### src/rtl/jk_excitation_driver_pkg.sv
// Shared types and the per-bit JK excitation rule for jk_excitation_driver.
// Optional build macro JK_TOGGLE_EN selects toggle drive (J=K=1) for changing bits.
package jk_pkg;

  typedef enum logic [2:0] {
    IDLE  = 3'd0,
    DRIVE = 3'd1,
    WAIT  = 3'd2,
    DONE  = 3'd3,
    ERR   = 3'd4
  } state_e;

  // {J,K} pairs; don't-care entries of the excitation table resolve to 0.
  localparam logic [1:0] JK_HOLD   = 2'b00;
  localparam logic [1:0] JK_SET    = 2'b10;
  localparam logic [1:0] JK_RESET  = 2'b01;
  localparam logic [1:0] JK_TOGGLE = 2'b11;

  function automatic logic [1:0] jk_excite(input logic cur, input logic tgt);
`ifdef JK_TOGGLE_EN
    return (cur != tgt) ? JK_TOGGLE : JK_HOLD;
`else
    case ({cur, tgt})
      2'b01:   return JK_SET;
      2'b10:   return JK_RESET;
      default: return JK_HOLD;
    endcase
`endif
  endfunction

endpackage

### src/rtl/jk_excitation_driver_if.sv
// Target handshake, bank feedback and bank drive for jk_excitation_driver.
// Handshake: a target transfers on a rising edge where Tgt_valid && Tgt_ready.
interface jk_excitation_driver_if
  import jk_pkg::*;
#(
  parameter int WIDTH = 4
);
  logic             Tgt_valid;
  logic             Tgt_ready;
  logic [WIDTH-1:0] Tgt_data;
  logic [WIDTH-1:0] Q_fb;
  logic [WIDTH-1:0] J;
  logic [WIDTH-1:0] K;
  logic             Busy;
  logic             Done;
  logic             Err;
  state_e           dbg_state;

  modport master (
    output Tgt_valid, Tgt_data, Q_fb,
    input  Tgt_ready, J, K, Busy, Done, Err, dbg_state
  );

  modport slave (
    input  Tgt_valid, Tgt_data, Q_fb,
    output Tgt_ready, J, K, Busy, Done, Err, dbg_state
  );
endinterface

### src/rtl/jk_excite_lut.sv
// Combinational WIDTH-wide excitation lookup: (cur, tgt) -> (J, K) per bit.
// Follows JK_TOGGLE_EN through jk_pkg::jk_excite.
module jk_excite_lut
  import jk_pkg::*;
#(
  parameter int WIDTH = 4
) (
  input  logic [WIDTH-1:0] cur,
  input  logic [WIDTH-1:0] tgt,
  output logic [WIDTH-1:0] j,
  output logic [WIDTH-1:0] k
);

  always_comb begin
    j = '0;
    k = '0;
    for (int i = 0; i < WIDTH; i++) begin
      {j[i], k[i]} = jk_excite(cur[i], tgt[i]);
    end
  end

endmodule

### src/rtl/jk_excitation_driver.sv
// Drives a JK flip-flop bank to a requested state and watches Q feedback for Done/Err.
// Build option JK_TOGGLE_EN (in jk_pkg) switches changing bits to toggle drive.
module jk_excitation_driver
  import jk_pkg::*;
#(
  parameter int WIDTH   = 4,
  parameter int TIMEOUT = 4
) (
  input  logic                  Clk,
  input  logic                  Rst_n,
  jk_excitation_driver_if.slave bus
);

  localparam int CW = $clog2(TIMEOUT + 1);

  state_e           state, state_nxt;
  logic [WIDTH-1:0] tgt;
  logic [CW-1:0]    cnt;
  logic [WIDTH-1:0] lut_j, lut_k;
  logic [WIDTH-1:0] j_q, k_q;
  logic             busy_q, done_q, err_q;
  logic             accept;

  assign accept = (state == IDLE) && bus.Tgt_valid;

  // The snapshot of Q_fb taken at accept is exactly what the LUT sees on that
  // edge, so the drive is registered then and is valid throughout DRIVE.
  jk_excite_lut #(.WIDTH(WIDTH)) u_lut (
    .cur (bus.Q_fb),
    .tgt (bus.Tgt_data),
    .j   (lut_j),
    .k   (lut_k)
  );

  always_comb begin
    state_nxt = state;
    case (state)
      IDLE:    if (accept) state_nxt = DRIVE;
      DRIVE:   state_nxt = WAIT;
      WAIT: begin
        if (bus.Q_fb == tgt)                   state_nxt = DONE;
        else if (cnt == CW'(TIMEOUT - 1))      state_nxt = ERR;
      end
      DONE:    state_nxt = IDLE;
      ERR:     state_nxt = IDLE;
      default: state_nxt = IDLE;
    endcase
  end

  always_ff @(posedge Clk) begin
    if (!Rst_n) begin
      state  <= IDLE;
      tgt    <= '0;
      cnt    <= '0;
      j_q    <= '0;
      k_q    <= '0;
      busy_q <= 1'b0;
      done_q <= 1'b0;
      err_q  <= 1'b0;
    end else begin
      state <= state_nxt;
      if (accept) tgt <= bus.Tgt_data;
      if (state == DRIVE)
        cnt <= '0;
      else if (state == WAIT && state_nxt == WAIT)
        cnt <= cnt + CW'(1);
      // Outputs are registered against the next state so they line up with it.
      j_q    <= (state_nxt == DRIVE) ? lut_j : '0;
      k_q    <= (state_nxt == DRIVE) ? lut_k : '0;
      busy_q <= (state_nxt != IDLE);
      done_q <= (state_nxt == DONE);
      err_q  <= (state_nxt == ERR);
    end
  end

  assign bus.Tgt_ready = (state == IDLE);
  assign bus.J         = j_q;
  assign bus.K         = k_q;
  assign bus.Busy      = busy_q;
  assign bus.Done      = done_q;
  assign bus.Err       = err_q;
  assign bus.dbg_state = state;

endmodule

### src/flat_wrapper.sv
// flat-port wrapper written by rule: the top's interface ports become plain ports
module jk_excitation_driver_flat import jk_pkg::*;
#(
  parameter int WIDTH   = 4,
  parameter int TIMEOUT = 4
)
  (Clk, Rst_n, bus_Tgt_valid, bus_Tgt_data, bus_Q_fb, bus_Tgt_ready, bus_J, bus_K, bus_Busy, bus_Done, bus_Err, bus_dbg_state);
  jk_excitation_driver_if #(.WIDTH(WIDTH)) bus_i ();
  input  logic Clk;
  input  logic Rst_n;
  input wire logic [$bits(bus_i.Tgt_valid)-1:0] bus_Tgt_valid;
  input wire logic [$bits(bus_i.Tgt_data)-1:0] bus_Tgt_data;
  input wire logic [$bits(bus_i.Q_fb)-1:0] bus_Q_fb;
  output wire logic [$bits(bus_i.Tgt_ready)-1:0] bus_Tgt_ready;
  output wire logic [$bits(bus_i.J)-1:0] bus_J;
  output wire logic [$bits(bus_i.K)-1:0] bus_K;
  output wire logic [$bits(bus_i.Busy)-1:0] bus_Busy;
  output wire logic [$bits(bus_i.Done)-1:0] bus_Done;
  output wire logic [$bits(bus_i.Err)-1:0] bus_Err;
  output wire logic [$bits(bus_i.dbg_state)-1:0] bus_dbg_state;
  assign bus_i.Tgt_valid = bus_Tgt_valid;
  assign bus_i.Tgt_data = bus_Tgt_data;
  assign bus_i.Q_fb = bus_Q_fb;
  assign bus_Tgt_ready = bus_i.Tgt_ready;
  assign bus_J = bus_i.J;
  assign bus_K = bus_i.K;
  assign bus_Busy = bus_i.Busy;
  assign bus_Done = bus_i.Done;
  assign bus_Err = bus_i.Err;
  assign bus_dbg_state = bus_i.dbg_state;
  jk_excitation_driver #(.WIDTH(WIDTH), .TIMEOUT(TIMEOUT)) u_core (.Clk(Clk), .Rst_n(Rst_n), .bus(bus_i));
endmodule
### config.mk
export PLATFORM = asap7
export DESIGN_NAME = jk_excitation_driver_flat
export DESIGN_NICKNAME = d
export VERILOG_FILES = /design/src/rtl/jk_excitation_driver_pkg.sv /design/src/rtl/jk_excitation_driver_if.sv /design/src/rtl/jk_excite_lut.sv /design/src/rtl/jk_excitation_driver.sv /design/src/flat_wrapper.sv
export SDC_FILE = /design/constraint.sdc
export NUM_CORES = 1
export LEC_CHECK = 0
export ABC_AREA = 1
export BUFFER_PORTS_ARGS = -buffer_cell BUFx2_ASAP7_75t_R
export CORE_ASPECT_RATIO = 0.9
export CORE_MARGIN = 3
export CORE_UTILIZATION = 30
export CORNER = BC
export DETAILED_ROUTE_END_ITERATION = 10
export PLACE_DENSITY_LB_ADDON = 0.25
export SLEW_MARGIN = 10
export SYNTH_ARGS = -nofsm -noshare
export SYNTH_HDL_FRONTEND = slang
export SYNTH_HIERARCHICAL = 1
export SYNTH_MINIMUM_KEEP_SIZE = 0
export SYNTH_SLANG_ARGS = --single-unit
### constraint.sdc
# times in ps, capacitances in fF
create_clock -name Clk -period 150 [get_ports Clk]
set_input_delay 0 -clock Clk [delete_from_list [all_inputs] [get_ports Clk]]
set_output_delay 0 -clock Clk [all_outputs]
set_load 2 [all_outputs]
==> run summary, run 1 <==
ant diodes: 0
TritonCTS Buffers: 3
status: completed
static leakage: 12.49 nW
GPL Wtd Cong: 0.4791
gr usage total: 2.133%
share of the synthesized area in the top cell type: 39.56%
# H-tree levels: 1
largest net degree at the start of global routing: 13
final period utilization: 98.16%
share of cells above drive strength 1: 47.62%
Overall Power: 0.4627 mW
fin. max-slew vios: 0
critical path, cell by cell: AND3x4 > AND2x4 > BUFx3 > AND3x1 > BUFx2
Mapped Nets: 124
busiest grt layer: M2
RSZ-0062 raised after global routing: false
crit-path leading delay family: simple AND/OR/NAND/NOR gates
#FFs+latches synth: 20
Finished Layout Cells: 214
Critical Path Source Type: flop
Placed Instance Area: 18.20 um2
Max VDD drop: 5.865 mV
Area growth, synth to finish: 37.00%
Power Density: 22,910 mW/mm2
slowest CP cell: DFFHQNx1
GR Util M4: 1.420%
First-pass DRT Iterations: 4
Root Buffer: BUFx2
Vias/cell: 4.659
max_slew headroom: 88.22%
cell total after placement: 187
Max Clock Skew: 3.587 ps
vias after detailed routing: 997
Max clock buf depth: 2
area of the multi-input gates: 7.523 um2
Worst Path Buf+Inv: 2
Die Area: 169.3 um2
Ys Warns: 34
FMAX: 6792 MHz
Fillers: 246
post-synthesis cell type count: 19
drt drc: 0
M3 Use GR: 3.408%
WP data arrival: 178 ps
WL final: 292 um
sequential cell area: 5.832 um2
clock latency at the later pin of the worst-skew pair: 35 ps
type of the worst min-delay path: primary input to flop
minimum clock period: 147.2 ps
syn avg cell area: 0.1304 um2
Synth area leaders: DFFHQNx1, NOR2x1, INVx1, AND3x1, AOI21x1
Slew @ Worst Pin: 37.70 ps
wire length per cell: 1.364 um
Design Area, Final: 20.19 um2
Crit path required time: 181 ps
HPWL Detailed: 235.8 um
CP endpoint kind: flop
Die Height: 12.65 um
post-route ant nets: 0
biggest cell delay along the critical path: 50 ps
first-pass GRT wire length: 457 um
DRT iter0 DRCs: 6
Starting Density: 32.32%
setup_tns: 0 ps
Syn Std Cell Area: 14.74 um2
global route overflow: 0
peak fanout along the critical path: 8
I/O Pins: 26
Final Hold Viols: 0
GRT M2 Usage: 4.382%
TritonCTS clock tree: built
Clock transition at path regs: 28 ps
vias in the first global route: 965
Crit Path Category: flop to flop
Die Span X: 13.39 um
count of input and output buffers: 25
Synth area leader: DFFHQNx1
Syn Inst Count: 113
fin nets: 180
CTS sink count: 20
max-cap viol count: 0
core area: 45.61 um2
Setup-failing EPs final: 0
site row count: 23
sequential share of the synthesized area: 39.56%
[registers in the layout, indices dropped and copies added, names as in the netlist]
register and cells:
u_core/bus.Busy 1, u_core/tgt 4, u_core/cnt 3, u_core/bus.J 4, u_core/bus.dbg_state 3, u_core/bus.Done 1, u_core/bus.K 4
[cell families (layout without fill, tap and decap cells)]
group	Yosys count	in the layout	share of synthesized area (%)
simple gates	41	41	29.67
buf+inv	28	83	9.397
xor+xnor	9	9	10.19
compound gates	15	15	11.18
flops	20	20	39.56
[per-stage QoR]
stage                     worst slack [ps]  util [%]  hold WS, ps
after floorplan                      4.508         -        5.573
after global placement               2.956     39.90        20.19
after detailed placement             1.125     39.90        20.43
after CTS                            3.219     43.89        2.678
after global routing               0.02792     44.28        2.604
final                                2.763     44.28        3.406
[cell usage after synthesis]
library cell	number
AND3x4	2
OAI21x1	2
OA21x2	5
NOR2x1	17
NAND3x2	1
AND3x1	10
INVx5	1
AO21x1	1
NAND2x2	1
AOI21x1	7
BUFx2	2
DFFHQNx1	20
XOR2x2	5
AND2x4	3
NOR2x2	2
XNOR2x1	4
INVx2	3
INVx1	22
NAND2x1	5
[worst paths after layout]
check	cells past startpoint	slack, ps	endpoint	startpoint
worst max-delay path	5	3	u_core/bus.K[0]	u_core/bus.dbg_state[0]
worst min-delay path	5	3	u_core/bus.K[2]	bus_Q_fb[2]
worst max register to register	5	3	u_core/bus.K[0]	u_core/bus.dbg_state[0]
worst min register to register	2	45	u_core/cnt[2]	u_core/cnt[1]
[area by class of cell]
cell class                      instances  area share (%)
Inverter                               26           6.137
Multi-Input combinational cell         65           37.26
Sequential cell                        20           28.88
Clock buffer                            3           1.083
Clock inverter                          1          0.3610
Tap cell                               46           6.643
Timing Repair Buffer                   53           19.64
[layer usage]
metal | up-vias | share of wire, % | routed length, um
M7 | - | 0 | 0
M6 | 0 | 0 | 0
M5 | 0 | 6.8 | 20
M4 | 9 | 12 | 35
M3 | 34 | 39 | 114
M2 | 513 | 42 | 122
M1 | 441 | - | -
[tightest hold or removal path: cells and delay by family]
kind	cells	cell delay, ps
simple gates	2	17
buf+inv	3	34
[where the power goes]
part           leakage [nW]  total (mW)  internal (mW)  switching, mW
combinational          9.05       0.141         0.0741         0.0664
clock                 0.179      0.0971         0.0311         0.0660
sequential             3.26       0.225          0.215        0.00964
[what timing repair did]
item | CTS | global route
setup buffers | 0 | 2
endpoints found under the hold margin | 16 | 0
gates resized for setup | 0 | 0
hold buffers | 21 | 0
endpoints found under the setup margin | 0 | 2
[cells in the final DEF, fill, tap and decap left out]
cell	count
INVx2	3
INVx1	22
OA21x2	5
INVx5	1
AO21x1	1
XOR2x2	5
AND3x4	2
BUFx3	7
XNOR2x1	4
DFFHQNx1	20
INVx3	1
NOR2x2	2
NOR2x1	17
OAI21x1	2
NAND3x2	1
BUFx2	49
AND3x1	10
NAND2x2	1
AOI21x1	7
NAND2x1	5
AND2x4	3
(Power assumes the default switching activity.)
==> run 2, diff against run 1 <==
==> constraint.sdc (replaced) <==
# times in ps, capacitances in fF
create_clock -name Clk -period 150 [get_ports Clk]
set_input_delay 7.5 -clock Clk [delete_from_list [all_inputs] [get_ports Clk]]
set_output_delay 7.5 -clock Clk [all_outputs]
set_load 2 [all_outputs]
==> run summary, run 2 (synthesized netlist as in run 1, its figures left out) <==
minimum clock period: 145.3 ps (-1.909 ps)
global route overflow: 0 (unchanged)
First-pass DRT Iterations: 2 (-2)
vias in the first global route: 911 (-5.6%)
status: completed
Finished Layout Cells: 204 (-4.7%)
drt drc: 0 (unchanged)
Die Height: 12.65 um (unchanged)
Final Hold Viols: 0 (unchanged)
Starting Density: 32.32% (unchanged)
cell total after placement: 187 (unchanged)
Die Area: 169.3 um2 (unchanged)
HPWL Detailed: 238.4 um (+1.1%)
FF-to-FF path depth: 6 (+1)
area of the multi-input gates: 7.523 um2 (unchanged)
ant diodes: 0 (unchanged)
Fillers: 229 (-6.9%)
commonest non-fill, non-tap cell in the layout: BUFx2
Setup-failing EPs final: 0 (unchanged)
Max VDD drop: 5.339 mV (-9.0%)
Post-CTS Resized: 0 (unchanged)
share of cells above drive strength 1: 44.30% (-3.3 points)
max_slew headroom: 87.24% (-0.98 points)
Root Buffer: BUFx2
Max clock buf depth: 2 (unchanged)
Area growth, synth to finish: 32.25%
FMAX: 6881 MHz (+1.3%)
Slew @ Worst Pin: 40.82 ps (+3.124 ps)
peak fanout along the critical path: 5 (-3)
Power Density: 23,840 mW/mm2 (+4.0%)
type of the worst min-delay path: primary input to flop
Overall Power: 0.4647 mW (+0.43%)
core area: 45.61 um2 (unchanged)
TritonCTS Buffers: 3 (unchanged)
DRT iter0 DRCs: 2 (-4)
max-cap viol count: 0 (unchanged)
fin. max-slew vios: 0 (unchanged)
Setup WS pre-CTS: 0.6164 ps (-0.5087 ps)
Max Clock Skew: 2.325 ps (-1.262 ps)
CP endpoint kind: flop
gr usage total: 2.089% (-0.044 points)
RSZ-0062 raised after global routing: false
setup_tns: 0 ps (unchanged)
largest net degree at the start of global routing: 12 (-1)
WP data arrival: 174 ps (-4 ps)
Vias/cell: 4.603 (-1.2%)
I/O Pins: 26 (unchanged)
site row count: 23 (unchanged)
Clock transition at path regs: 25 ps (-3 ps)
final period utilization: 96.89% (-1.3 points)
GPL Wtd Cong: 0.4797 (+0.13%)
hold depth: 4 (-1)
vias after detailed routing: 939 (-5.8%)
Crit path required time: 179 ps (-2 ps)
static leakage: 12.04 nW (-3.6%)
TritonCTS clock tree: built
sequential cell area: 5.832 um2 (unchanged)
wire length per cell: 1.407 um (+3.1%)
first-pass GRT wire length: 443 um (-3.1%)
WL final: 287 um (-1.7%)
Critical Path Source Type: flop
CTS sink count: 20 (unchanged)
# H-tree levels: 1 (unchanged)
count of input and output buffers: 25 (unchanged)
commonest non-fill, non-tap cells in the layout: BUFx2, INVx1, DFFHQNx1
clock latency at the later pin of the worst-skew pair: 34 ps (about the same)
Die Span X: 13.39 um (unchanged)
post-route ant nets: 0 (unchanged)
fin nets: 170 (-5.6%)
Crit Path Category: flop to flop
final worst slack: 4.672 ps (+1.909 ps)
run 2: cell type report:
type | instances | share of cell area, %
clock buffers | 4 | 1.720
flip-flops and latches | 20 | 29.92
well taps | 46 | 6.881
multi-input cells | 65 | 38.59
repair buffers | 43 | 16.53
inverters | 26 | 6.358
run 2: through the flow:
step,utilization [%],hold slack [ps],instance area [um2]
2_1_floorplan,-,13.07,14.74
3_3_place_gp,39.90,27.72,18.20
3_5_place_dp,39.90,27.86,18.20
4_1_cts,42.55,0.06295,19.41
5_1_grt,42.74,0.4911,19.49
6_report,42.74,0.7804,19.49
run 2: timing repair:
item	CTS	global route
hold endpoints to repair	14	0
setup endpoints to repair	0	2
setup buffers	0	1
hold buffers	12	0
run 2: path summary, 6_finish.rpt:
kind / startpoint / endpoint / slack [ps]
worst min-delay path: bus_Tgt_valid / u_core/bus.Busy / 0.8
worst min register to register: u_core/cnt[1] / u_core/cnt[2] / 45
worst max-delay path: u_core/tgt[1] / u_core/cnt[0] / 5
worst max register to register: u_core/tgt[1] / u_core/cnt[0] / 5
run 2: critical path: stages, from the launching register on:
cell,delay (ps)
DFFHQNx1,51
XNOR2x1,22
NOR2x1,13
NAND2x2,15
NAND3x2,13
AND2x4,19
NOR2x2,6
run 2: metal layers:
layer  wire length (um)  share of wire, %  global-route usage, %
M5                   17               5.9                  1.290
M2                  119                41                  4.144
M4                   37                13                  1.373
M6                    0                 0                      0
M3                  113                39                  3.548
M7                    0                 0                      0
run 2: where the power goes:
group | leakage [nW] | total [mW] | internal [mW] | switching, mW
Clock | 0.217 | 0.106 | 0.0433 | 0.0632
Sequential | 3.26 | 0.225 | 0.215 | 0.00983
Combinational | 8.56 | 0.133 | 0.0690 | 0.0642
Total | 12.0 | 0.465 | 0.327 | 0.137
==> run 3, diff against run 2 <==
--- a/config.mk
+++ b/config.mk
@@ -9,7 +9,7 @@
 export BUFFER_PORTS_ARGS = -buffer_cell BUFx2_ASAP7_75t_R
 export CORE_ASPECT_RATIO = 0.9
 export CORE_MARGIN = 3
-export CORE_UTILIZATION = 30
+export CORE_UTILIZATION = 43
 export CORNER = BC
 export DETAILED_ROUTE_END_ITERATION = 10
 export PLACE_DENSITY_LB_ADDON = 0.25
==> run summary, run 3 (synthesized netlist as in run 1, its figures left out) <==
Slew @ Worst Pin: 40.52 ps (-0.2950 ps)
Crit path required time: 177 ps (-2 ps)
global route overflow: 0 (unchanged)
share of cells above drive strength 1: 44.65% (+0.35 points)
CTS sink count: 20 (unchanged)
core area: 31.30 um2 (-31%)
# H-tree levels: 1 (unchanged)
r2r setup slk: 4 ps (about the same)
Die Span X: 12.17 um (-9.1%)
CP endpoint kind: flop
DR WL M4: 30 um (-19%)
FMAX: 6868 MHz (-0.19%)
final period utilization: 97.07% (+0.18 points)
worst-case hold path end point: u_core/tgt[0]
gr usage total: 2.450% (+0.36 points)
WL final: 276 um (-3.8%)
vias after detailed routing: 984 (+4.8%)
status: completed
Die Area: 140.6 um2 (-17%)
HPWL Detailed: 231.4 um (-2.9%)
hold depth: 3 (-1)
critical path, cell by cell: XNOR2x1 > NOR2x1 > NAND2x2 > NAND3x2 > AND2x4 > NOR2x2
Critical Path Source Type: flop
drt drc: 0 (unchanged)
ant diodes: 0 (unchanged)
commonest non-fill, non-tap cell in the layout: BUFx2
I/O Pins: 26 (unchanged)
Crit Path Category: flop to flop
Vias/cell: 4.995 (+8.5%)
r2r startpoint: u_core/tgt[1]
FF-to-FF path depth: 6 (unchanged)
hold path start: bus_Tgt_data[0]
GPL Wtd Cong: 0.4786 (-0.23%)
Final Hold Viols: 0 (unchanged)
Root Buffer: BUFx2
First-pass DRT Iterations: 2 (unchanged)
slowest CP cell: DFFHQNx1
post-route ant nets: 0 (unchanged)
max-cap viol count: 0 (unchanged)
minimum clock period: 145.6 ps (+0.2721 ps)
Clock transition at path regs: 26 ps (about the same)
Max clock buf depth: 2 (unchanged)
M3 wire length: 119 um (+5.3%)
biggest cell delay along the critical path: 50 ps (about the same)
Setup-failing EPs final: 0 (unchanged)
Die Height: 11.55 um (-8.7%)
commonest non-fill, non-tap cells in the layout: BUFx2, INVx1, DFFHQNx1
TritonCTS clock tree: built
worst hold slack: 1.439 ps (+0.6582 ps)
reg-to-reg endpoint: u_core/cnt[0]
Finished Layout Cells: 197 (-3.4%)
Power Density: 24,100 mW/mm2 (+1.1%)
fin nets: 171 (+0.59%)
clock latency at the later pin of the worst-skew pair: 34 ps (about the same)
TritonCTS Buffers: 3 (unchanged)
vias in the first global route: 946 (+3.8%)
site row count: 19 (-17%)
peak fanout along the critical path: 5 (unchanged)
first-pass GRT wire length: 440 um (-0.68%)
Fillers: 164 (-28%)
Max Clock Skew: 2.790 ps (+0.4656 ps)
count of input and output buffers: 25 (unchanged)
fin. max-slew vios: 0 (unchanged)
static leakage: 12.15 nW (+0.89%)
Starting Density: 47.09% (+15 points)
largest net degree at the start of global routing: 12 (unchanged)
type of the worst min-delay path: primary input to flop
Max VDD drop: 5.789 mV (+8.4%)
M2 WL: 110 um (-7.6%)
max_slew headroom: 87.34% (+0.092 points)
cell total after placement: 179 (-4.3%)
WP data arrival: 172 ps (-2 ps)
wire length per cell: 1.401 um (-0.42%)
DRT iter0 DRCs: 7 (+5)
Area growth, synth to finish: 31.16%
## run 3: cell count changes in the layout (fill, tap and decap cells not counted)
cell / previous run / this run
BUFx2: 40 / 41
## run 3: worst max path at each step
stage	start	to	cells after the start
after floorplan	u_core/tgt[3]	u_core/cnt[0]	6
after global placement	u_core/tgt[1]	u_core/cnt[0]	6
after detailed placement	u_core/tgt[1]	u_core/cnt[0]	6
after CTS	u_core/tgt[1]	u_core/cnt[0]	6
after global routing	u_core/tgt[1]	u_core/cnt[0]	6
final	u_core/tgt[1]	u_core/cnt[0]	6
## run 3: where the power goes
part / switching, mW / leakage (nW) / internal [mW]
logic: 0.0649 / 8.67 / 0.0691
clock network: 0.0636 / 0.217 / 0.0433
registers: 0.00973 / 3.26 / 0.215
total: 0.138 / 12.1 / 0.328
## run 3: layout make-up
| type | instances | area, um2 | area share (%) |
|---|---|---|---|
| Clock buffer | 4 | 0.3353 | 1.735 |
| Timing Repair Buffer | 44 | 3.295 | 17.04 |
| Sequential cell | 20 | 5.832 | 30.17 |
| Inverter | 26 | 1.239 | 6.410 |
| Tap cell | 38 | 1.108 | 5.732 |
| Multi-Input combinational cell | 65 | 7.523 | 38.91 |
## run 3: metal layers
metal | global-route usage (%) | part of all wire [%] | vias up
M3 | 4.454 | 43 | 35
M7 | 0 | 0 | -
M5 | 1.561 | 5.8 | 0
M2 | 4.816 | 40 | 511
M4 | 1.261 | 11 | 14
M6 | 0 | 0 | 0
M1 | - | - | 424
## run 3: critical path: cells and delay by family (launching register included)
family	cells	cell delay, ps
XOR/XNOR	1	19
flip-flops	1	50
AND/OR/NAND/NOR	5	67
## run 3: timing repair
| item | CTS | global route |
|---|---|---|
| hold endpoints to repair | 14 | 0 |
| setup buffers | 0 | 1 |
| hold buffers | 13 | 0 |
| gates resized for setup | 0 | 0 |
| setup endpoints to repair | 0 | 2 |
## run 3: stage by stage
step	TNS [ps]	total power, mW	utilization [%]	worst slack (ps)	cell area, um2
finish	0	0.4659	61.76	4.400	19.33
floorplan	0	0.3279	-	4.508	14.74
global route	-0.2292	0.4790	61.76	-0.1882	19.33
CTS	0	0.4660	61.48	2.785	19.25
detailed placement	0	0.3596	57.38	1.362	17.96
global placement	0	0.3585	57.38	3.661	17.96
